## src/rtl/ex_muldiv_seq.sv

```systemverilog
// Iterative RV32M multiply/divide sequencer for the EX stage.
// Radix-2 shift-add multiply, restoring divide; stalls EX until a one-cycle result strobe.
module ex_muldiv_seq #(
    parameter int unsigned XLEN  = 32,
    parameter int unsigned CNT_W = 6
) (
    input  logic            iClk,
    input  logic            iRst,
    input  logic            iEn,
    input  logic            iStart,
    input  logic [2:0]      iFunc3,
    input  logic [XLEN-1:0] iA,
    input  logic [XLEN-1:0] iB,
    input  logic            iFlush,
    output logic            oStall,
    output logic            oBusy,
    output logic            oDone,
    output logic [XLEN-1:0] oResult
);

    typedef enum logic [1:0] {StIdle, StCalc, StFix, StDone} state_e;

    state_e                state_q, state_d;
    logic [CNT_W-1:0]      cnt_q, cnt_d;
    logic [2:0]            func_q, func_d;
    logic                  neg_q, neg_d;
    logic [XLEN-1:0]       op_q, op_d;
    logic [2*XLEN-1:0]     acc_q, acc_d;
    logic [XLEN-1:0]       res_q, res_d;

    // Operand decode at issue
    logic            signed_a, signed_b, a_neg, b_neg, is_div, div_zero, div_ovf;
    logic [XLEN-1:0] a_mag, b_mag, spec_res;

    always_comb begin
        signed_a = (iFunc3 == 3'b001) || (iFunc3 == 3'b010) ||
                   (iFunc3 == 3'b100) || (iFunc3 == 3'b110);
        signed_b = (iFunc3 == 3'b001) || (iFunc3 == 3'b100) || (iFunc3 == 3'b110);
        a_neg    = signed_a & iA[XLEN-1];
        b_neg    = signed_b & iB[XLEN-1];
        a_mag    = a_neg ? -iA : iA;
        b_mag    = b_neg ? -iB : iB;
        is_div   = iFunc3[2];
        div_zero = is_div && (iB == '0);
        div_ovf  = is_div && !iFunc3[0] && (iA == {1'b1, {(XLEN-1){1'b0}}}) && (iB == '1);
        if (div_zero) begin
            spec_res = iFunc3[1] ? iA : '1;
        end else begin
            spec_res = iFunc3[1] ? '0 : {1'b1, {(XLEN-1){1'b0}}};
        end
    end

    // One iteration of each datapath; acc holds {hi, lo} for multiply, {rem, quot} for divide
    logic [XLEN:0]     mul_sum, div_trial;
    logic [2*XLEN-1:0] mul_next, div_next;

    always_comb begin
        mul_sum   = {1'b0, acc_q[2*XLEN-1:XLEN]} + (acc_q[0] ? {1'b0, op_q} : '0);
        mul_next  = {mul_sum, acc_q[XLEN-1:1]};
        div_trial = {acc_q[2*XLEN-1:XLEN], acc_q[XLEN-1]} - {1'b0, op_q};
        if (div_trial[XLEN]) begin
            div_next = {acc_q[2*XLEN-2:0], 1'b0};
        end else begin
            div_next = {div_trial[XLEN-1:0], acc_q[XLEN-2:0], 1'b1};
        end
    end

    // Sign correction and result selection
    logic [2*XLEN-1:0] prod_fix;
    logic [XLEN-1:0]   div_sel, div_fix, fix_res;

    always_comb begin
        prod_fix = neg_q ? -acc_q : acc_q;
        div_sel  = func_q[1] ? acc_q[2*XLEN-1:XLEN] : acc_q[XLEN-1:0];
        div_fix  = neg_q ? -div_sel : div_sel;
        if (func_q[2]) begin
            fix_res = div_fix;
        end else if (func_q[1:0] == 2'b00) begin
            fix_res = prod_fix[XLEN-1:0];
        end else begin
            fix_res = prod_fix[2*XLEN-1:XLEN];
        end
    end

    always_comb begin
        state_d = state_q;
        cnt_d   = cnt_q;
        func_d  = func_q;
        neg_d   = neg_q;
        op_d    = op_q;
        acc_d   = acc_q;
        res_d   = res_q;
        if (iFlush) begin
            state_d = StIdle;
        end else if (iEn) begin
            unique case (state_q)
                StIdle: begin
                    if (iStart) begin
                        func_d = iFunc3;
                        // REM follows the dividend sign; everything else the operand XOR
                        neg_d  = (is_div && iFunc3[1]) ? a_neg : (a_neg ^ b_neg);
                        if (div_zero || div_ovf) begin
                            res_d   = spec_res;
                            state_d = StDone;
                        end else begin
                            op_d    = is_div ? b_mag : a_mag;
                            acc_d   = {{XLEN{1'b0}}, (is_div ? a_mag : b_mag)};
                            cnt_d   = '0;
                            state_d = StCalc;
                        end
                    end
                end
                StCalc: begin
                    acc_d = func_q[2] ? div_next : mul_next;
                    cnt_d = cnt_q + 1'b1;
                    if (cnt_q == CNT_W'(XLEN - 1)) begin
                        state_d = StFix;
                    end
                end
                StFix: begin
                    res_d   = fix_res;
                    state_d = StDone;
                end
                StDone: begin
                    state_d = StIdle;
                end
                default: state_d = StIdle;
            endcase
        end
    end

    always_ff @(posedge iClk) begin
        if (iRst) begin
            state_q <= StIdle;
            cnt_q   <= '0;
            func_q  <= '0;
            neg_q   <= 1'b0;
            op_q    <= '0;
            acc_q   <= '0;
            res_q   <= '0;
        end else begin
            state_q <= state_d;
            cnt_q   <= cnt_d;
            func_q  <= func_d;
            neg_q   <= neg_d;
            op_q    <= op_d;
            acc_q   <= acc_d;
            res_q   <= res_d;
        end
    end

    assign oStall  = ((state_q == StIdle) && iStart) || (state_q == StCalc) ||
                     (state_q == StFix);
    assign oBusy   = (state_q != StIdle);
    assign oDone   = (state_q == StDone);
    assign oResult = res_q;

endmodule

```

## config.mk

```make
export PLATFORM = ihp-sg13g2
export DESIGN_NAME = ex_muldiv_seq
export DESIGN_NICKNAME = d
export VERILOG_FILES = /design/src/rtl/ex_muldiv_seq.sv
export SDC_FILE = /design/constraint.sdc
export NUM_CORES = 1
export LEC_CHECK = 0
export BUFFER_PORTS_ARGS = -buffer_cell sg13g2_buf_1
export CORE_UTILIZATION = 70
export CTS_BUF_LIST = sg13g2_buf_8
export CTS_CLUSTER_SIZE = 4
export DETAILED_ROUTE_END_ITERATION = 10
export HOLD_SLACK_MARGIN = 0.02
export PLACE_DENSITY = 0.95
export SLEW_MARGIN = 20
export SYNTH_ARGS = -nofsm -noshare
export SYNTH_HDL_FRONTEND = slang
export SYNTH_SLANG_ARGS = --single-unit
```

## constraint.sdc

```tcl
create_clock -name iClk -period 4.5 [get_ports iClk]
set_input_delay 0.45 -clock iClk [delete_from_list [all_inputs] [get_ports iClk]]
set_output_delay 0.45 -clock iClk [all_outputs]
set_load 0.02 [all_outputs]
```

==> results.py, run 1 <==
metrics = {
    "finish": {
        "antenna_cells": 0,
        "syn_to_final_growth_pct": 4.207,
        "fin_nets": 2963,
        "layout-drive-gt1-share_pct": 2.516,
        "stdcell_count": 2901,
    },
    "die": {
        "core_area_um2": 45210,
        "die_h_um": 249.1,
        "die-area_um2": 62050,
        "die_x_um": 249.1,
        "boundaryPins": 107,
        "row_count": 56,
        "initial_core_util_pct": 70.97,
        "tap-cell-count": 0,
    },
    "synthesis": {
        "syn_inst": 2711,
        "synth_top_area_cell": "dfrbpq_1",
        "avgSynthCellArea_um2": 11.84,
        "yosys-top-cells-area": "dfrbpq_1 (21%), o21ai_1 (7.7%), nor2_1 (7.7%)",
        "ys_ff_latch": 140,
        "synthFlopType": "dfrbpq_1",
        "synth_commonest_cells": "nor2_1 (339), o21ai_1 (272), a21oi_1 (270)",
        "synth_warnings": 1,
        "synth_area_um2": 32090,
        "synth_top_area_share_pct": 21.37,
        "synth.distinct_cells": 38,
        "synth_most_common_cell": "nor2_1",
        "ys_seq_area_share_pct": 21.37,
    },
    "power": {
        "vdd_drop_max_v": 0.001863,
        "p_per_area_nw_per_um2": 114.4,
        "p_leak_nw": 947.7,
    },
    "placed_design": {
        "dpl.hpwl_mm": 68.04,
        "routabilityCongestion": 0.6044,
        "portBuffers": 106,
        "dp_cells": 2840,
    },
    "worst_setup_path": {
        "setup.worst_path.class": "register to register",
        "critPathRequiredTime_ns": 4.68,
        "worstPathMaxFanout": 7,
        "worstSetupStartpoint": "func_q[1]$_SDFFE_PP0P_",
        "worst_ep_arrival_time_ns": 3.54,
        "endpoint_kind": "register",
        "reg2reg_depth": 14,
        "r2r-start": "func_q[1]$_SDFFE_PP0P_",
        "cp-start-kind": "register",
    },
    "global_route": {
        "grt_overflow": 0,
        "grt_pass1_vias": 19151,
        "grt_usage_pct": 18.26,
        "antenna_found_initial": 0,
        "grt_max_degree": 17,
        "grt_pass1_wl_mm": 133.1,
    },
    "drt": {
        "top_layer_used": "Metal5",
        "via_per_inst": 7.349,
        "wl_mm": 87.76,
        "dr_wl_metal4_mm": 15.71,
        "wl_metal2_mm": 35.06,
        "drtIter0Drc": 2673,
        "drc": 0,
        "num_vias": 21320,
        "post_drt_wl_per_cell_um": 30.25,
        "drtPass1Iterations": 5,
        "wl_metal3_mm": 36.42,
        "antenna_left": 0,
    },
    "timing": {
        "post-route-period-util_pct": 74.76,
        "fmax_mhz": 297.3,
        "maxSlewHeadroom_pct": 82.63,
        "tns_ns": 0,
        "finalSetupViolCount": 0,
        "period_minus_slack_ns": 3.364,
        "rsz0062_at_grt": "false",
        "worst-slew-pin-transition_ns": 0.4354,
        "fin_skew_ns": 0.02056,
        "final_max_slew_viol_count": 0,
        "final-hold-violation-count": 0,
        "drv_fanout": 1,
    },
    "cts": {
        "cts_tree": "done",
        "clockBufferDepth": 3,
        "cts_resized": 0,
        "cts-root-buf": "buf_8",
        "h-tree-depth": 5,
        "cts_buffers": 49,
        "clk_latency_ns": 0.32,
        "postCtsSetupBuffers": 0,
        "clk_pin_slew_ns": 0.03,
        "ctsHoldBuffers": 0,
        "cts.sinks": 140,
    },
    "job": {
        "maxCapViolCount": 0,
    },
    "min_path": {
        "hp-start": "op_q[16]$_SDFFE_PP0P_",
        "hold_path_class": "register to register",
        "whs_path_depth": 2,
    },
    "run_status": {
        "violations": "max-fanout violations",
        "outcome": "finished, violations left",
    },
}
[registers in the layout (all words and copies together), names as in the netlist]
register and count:
func_q 3, neg_q 1, cnt_q 6, state_q 2, oResult 32, op_q 32, acc_q 64
[critical path: stages, from the launching register on]
cell and delay, ns:
dfrbpq_1 0.29, buf_1 0.23, mux2_1 0.24, or3_1 0.19, nor4_2 0.23, nand4_1 0.32
or3_1 0.28, or4_1 0.32, o21ai_1 0.34, nand2_1 0.11, o21ai_1 0.18, xnor2_1 0.15
nand3_1 0.08, nand4_1 0.15, a21oi_1 0.12
[through the flow]
step	total power [mW]	utilization (%)	hold slack [ns]	cell area [um^2]	setup WS (ns)
floorplan	2.360	-	0.2907	33100	2.070
global placement	2.472	71.26	0.2865	32220	1.348
detailed placement	2.509	71.26	0.2955	32220	1.218
CTS	3.774	73.96	0.3025	33440	1.288
global route	3.928	73.96	0.2951	33440	1.050
finish	3.826	73.96	0.3056	33440	1.136
[cell usage in the layout (no fill, tap or decap), types with 2 or more instances in the layout]
cell type / count
buf_1: 363
nor2_1: 339
o21ai_1: 272
a21oi_1: 270
nand2_1: 249
xnor2_1: 144
dfrbpq_1: 140
tiehi: 140
inv_1: 99
mux2_1: 96
nor3_1: 92
nand3_1: 82
xor2_1: 78
and2_1: 64
nand2b_1: 59
a22oi_1: 59
a221oi_1: 57
buf_8: 49
nor2b_1: 41
or2_1: 36
nor4_1: 27
nand4_1: 26
a21o_1: 26
or3_1: 22
or4_1: 14
nand3b_1: 12
and3_1: 11
and4_1: 10
nor4_2: 9
nor3_2: 4
and3_2: 3
nor2_2: 3
nor2b_2: 2
a21oi_2: 2
[metal layers]
layer	up-vias	GRT usage, %
Metal1	9459	-
Metal2	9438	43.10
Metal3	2340	26.80
Metal4	83	5.226
Metal5	-	0.1011
[cells by family after synthesis]
| group | share of synthesized area [%] |
|---|---|
| AND/OR/NAND/NOR | 29.69 |
| flip-flops | 21.37 |
| XOR/XNOR | 10.04 |
| buffers and inverters | 12.43 |
| multiplexers | 5.428 |
| other | 0.02262 |
| AO/OA/AOI/OAI | 21.02 |
[worst paths after layout]
kind	to	slack (ns)
worst max-delay path	oResult[31]$_SDFFE_PP0P_	1.14
worst min-delay path	op_q[16]$_SDFFE_PP0P_	0.31
worst max register to register	oResult[31]$_SDFFE_PP0P_	1.14
worst min register to register	op_q[16]$_SDFFE_PP0P_	0.31
[power breakdown]
| part | switching, mW | internal (mW) | total, mW |
|---|---|---|---|
| clock | 0.470 | 0.805 | 1.28 |
| combinational | 0.506 | 0.289 | 0.796 |
| sequential | 0.0336 | 1.72 | 1.75 |
| total | 1.01 | 2.81 | 3.83 |
[final cells by class]
type                            instances  area (um^2)
Sequential cell                       140         6858
Clock inverter                         12        65.32
Tie cell                              140         1016
Fill cell                            1939        11780
Clock buffer                           49         1156
Multi-Input combinational cell       2110        21240
Inverter                               87        473.6
Timing Repair Buffer                  363         2635
(Power assumes the default switching activity.)
==> run 2, diff against run 1 <==
CORE_UTILIZATION = 65   (was 70)
PLACE_DENSITY = 0.93   (was 0.95)
clock period = 3.4 ns   (was 4.5 ns; I/O delays follow)
==> run 2 against run 1 <==
Sequential share of layout area hardly changed; power is 32% higher; count of clock-buffer cells in the layout stayed put; global-route usage is 1.7 points lower; sequential cell count stayed put; via count is 1.9% lower; worst setup slack worse by 0.67 ns; sequential power is 33% higher; highest routed layer unchanged; utilization is 5.1 points lower; the flow still finishes with violations (max-fanout violations); hold slack worse by 0.075 ns; critical path depth stayed put.
==> results.py, run 2 (same netlist as run 1, synthesis figures left out) <==
metrics = {
    "timing": {
        "finalSetupViolCount": 0,
        "worst-slew-pin-transition_ns": 0.5007,
        "fmax_mhz": 341.4,
        "hold_slack_ns": 0.2304,
        "maxSlewHeadroom_pct": 80.03,
        "post-route-period-util_pct": 86.16,
        "final_max_slew_viol_count": 0,
        "final-hold-violation-count": 0,
        "drv_fanout": 1,
        "fin_skew_ns": 0.01381,
        "rsz0062_at_grt": "false",
        "tns_ns": 0,
        "period_minus_slack_ns": 2.929,
    },
    "power": {
        "clkPwrFrac_pct": 33.6,
        "power.internal_mw": 3.732,
        "combPwrFrac_pct": 20.6,
        "switching_share_pct": 26.33,
        "power_switching_mw": 1.334,
        "p_leak_nw": 1129,
        "p_per_area_nw_per_um2": 151.3,
        "seqPwrFrac_pct": 45.8,
        "vdd_drop_max_v": 0.002799,
    },
    "global_route": {
        "grt_overflow": 0,
        "metal3_usage_pct": 24.67,
        "grt.busiest_layer": "Metal2",
        "grt_usage_pct": 16.61,
        "grt_pass1_wl_mm": 129.6,
        "grtUsagemetal2_pct": 39.68,
        "grt_pass1_vias": 18919,
        "metal4_usage_pct": 3.972,
        "grt_max_degree": 17,
        "antenna_found_initial": 0,
    },
    "cts": {
        "clockBufferDepth": 3,
        "cts_tree": "done",
        "cts-root-buf": "buf_8",
        "clk_latency_ns": 0.31,
        "clk_pin_slew_ns": 0.03,
        "postCtsSetupBuffers": 0,
        "ctsHoldBuffers": 0,
        "cts.sinks": 140,
        "cts_buffers": 49,
        "h-tree-depth": 5,
        "cts_resized": 0,
    },
    "worst_setup_path": {
        "crit_chain": "nor2b_1 > o21ai_1 > a22oi_1 > and4_1 > or4_1 > a21o_1 > a221oi_1 > mux2_1 > nand2_1 > buf_1 > or4_1 > nand4_1 > a221oi_1 > a21oi_1",
        "worstPathMaxFanout": 8,
        "cpMaxStageDelayCell": "a221oi_1",
        "setup.worst_path.class": "register to register",
        "cpPeakStageDelay_ns": 0.34,
        "endpoint_kind": "register",
        "worst_ep_arrival_time_ns": 3.11,
        "critPathRequiredTime_ns": 3.58,
        "cp-start-kind": "register",
    },
    "finish": {
        "seqCellArea_um2": 6858,
        "fill_cells": 2331,
        "layout-drive-gt1-share_pct": 2.824,
        "multi_input_area_um2": 21240,
        "fin_nets": 2966,
        "antenna_cells": 0,
        "largest_reg_flops": 64,
        "layout_commonest_cell": "buf_1",
        "syn_to_final_growth_pct": 4.359,
        "regMostFlops": "acc_q",
        "final_cell_mix": "buf_1 (357), nor2_1 (339), o21ai_1 (272), a21oi_1 (270), nand2_1 (249)",
    },
    "die": {
        "tap-cell-count": 0,
        "die-area_um2": 66150,
        "row_count": 58,
        "die_h_um": 257.2,
        "die_x_um": 257.2,
        "initial_core_util_pct": 66.00,
        "core_area_um2": 48620,
        "boundaryPins": 107,
    },
    "drt": {
        "drtPass1Iterations": 5,
        "drtIter0Drc": 2648,
        "num_vias": 20917,
        "dr_wl_metal4_mm": 13.72,
        "antenna_left": 0,
        "post_drt_wl_per_cell_um": 29.23,
        "wl_metal2_mm": 34.78,
        "via_per_inst": 7.203,
        "wl_mm": 84.87,
        "wl_metal3_mm": 35.80,
        "drc": 0,
    },
    "placed_design": {
        "routabilityCongestion": 0.6000,
        "dpl.hpwl_mm": 67.24,
        "portBuffers": 106,
    },
    "min_path": {
        "hold_path_class": "primary input to register",
    },
    "run_status": {
        "outcome": "finished, violations left",
        "violations": "max-fanout violations",
    },
    "job": {
        "maxCapViolCount": 0,
    },
}
[run 2: layout make-up]
type	count	area share (%)
flip-flops and latches	140	20.48
clock buffers	49	3.451
clock inverters	12	0.1950
inverters	87	1.414
multi-input cells	2110	63.41
tie cells	140	3.034
repair buffers	366	8.013
[run 2: stage by stage]
step	std cells	setup WS, ns	area, um^2	util (%)	total power, mW
floorplan	2850	1.080	33100	-	3.123
global placement	2843	0.4547	32270	66.37	3.282
detailed placement	2843	0.3319	32270	66.37	3.327
CTS	2904	0.5166	33490	68.88	5.003
global route	2904	0.2989	33490	68.88	5.212
finish	2904	0.4707	33490	68.88	5.068
[run 2: worst max-delay path, delay by kind of cell (launching register included)]
family | cells | cell delay [ns]
simple gates | 6 | 0.96
mux | 1 | 0.25
flops | 1 | 0.25
buf+inv | 1 | 0.22
compound gates | 6 | 1.13
[run 2: power groups by stage]
stage          combinational, mW  sequential (mW)  clock (mW)
3_5_place_dp               0.990             2.34           0
2_1_floorplan              0.823             2.30           0
4_1_cts                     1.00             2.32        1.68
6_report                    1.05             2.32        1.70
3_3_place_gp               0.947             2.33           0
5_1_grt                     1.12             2.32        1.77
[run 2: per-layer routing]
layer | vias to the layer above | share of wire [%]
Metal1 | 9482 | -
Metal2 | 9338 | 41
Metal3 | 2016 | 42
Metal4 | 81 | 16
Metal5 | - | 0.68
[run 2: worst paths after layout]
| path | end | startpoint | slack (ns) | cells past startpoint |
|---|---|---|---|---|
| max | acc_q[51]$_SDFFE_PP0P_ | op_q[1]$_SDFFE_PP0P_ | 0.47 | 14 |
| min | state_q[0]$_SDFFE_PP0P_ | iFlush | 0.23 | 2 |
| max reg2reg | acc_q[51]$_SDFFE_PP0P_ | op_q[1]$_SDFFE_PP0P_ | 0.47 | 14 |
| min reg2reg | oResult[8]$_SDFFE_PP0P_ | oResult[8]$_SDFFE_PP0P_ | 0.29 | 2 |
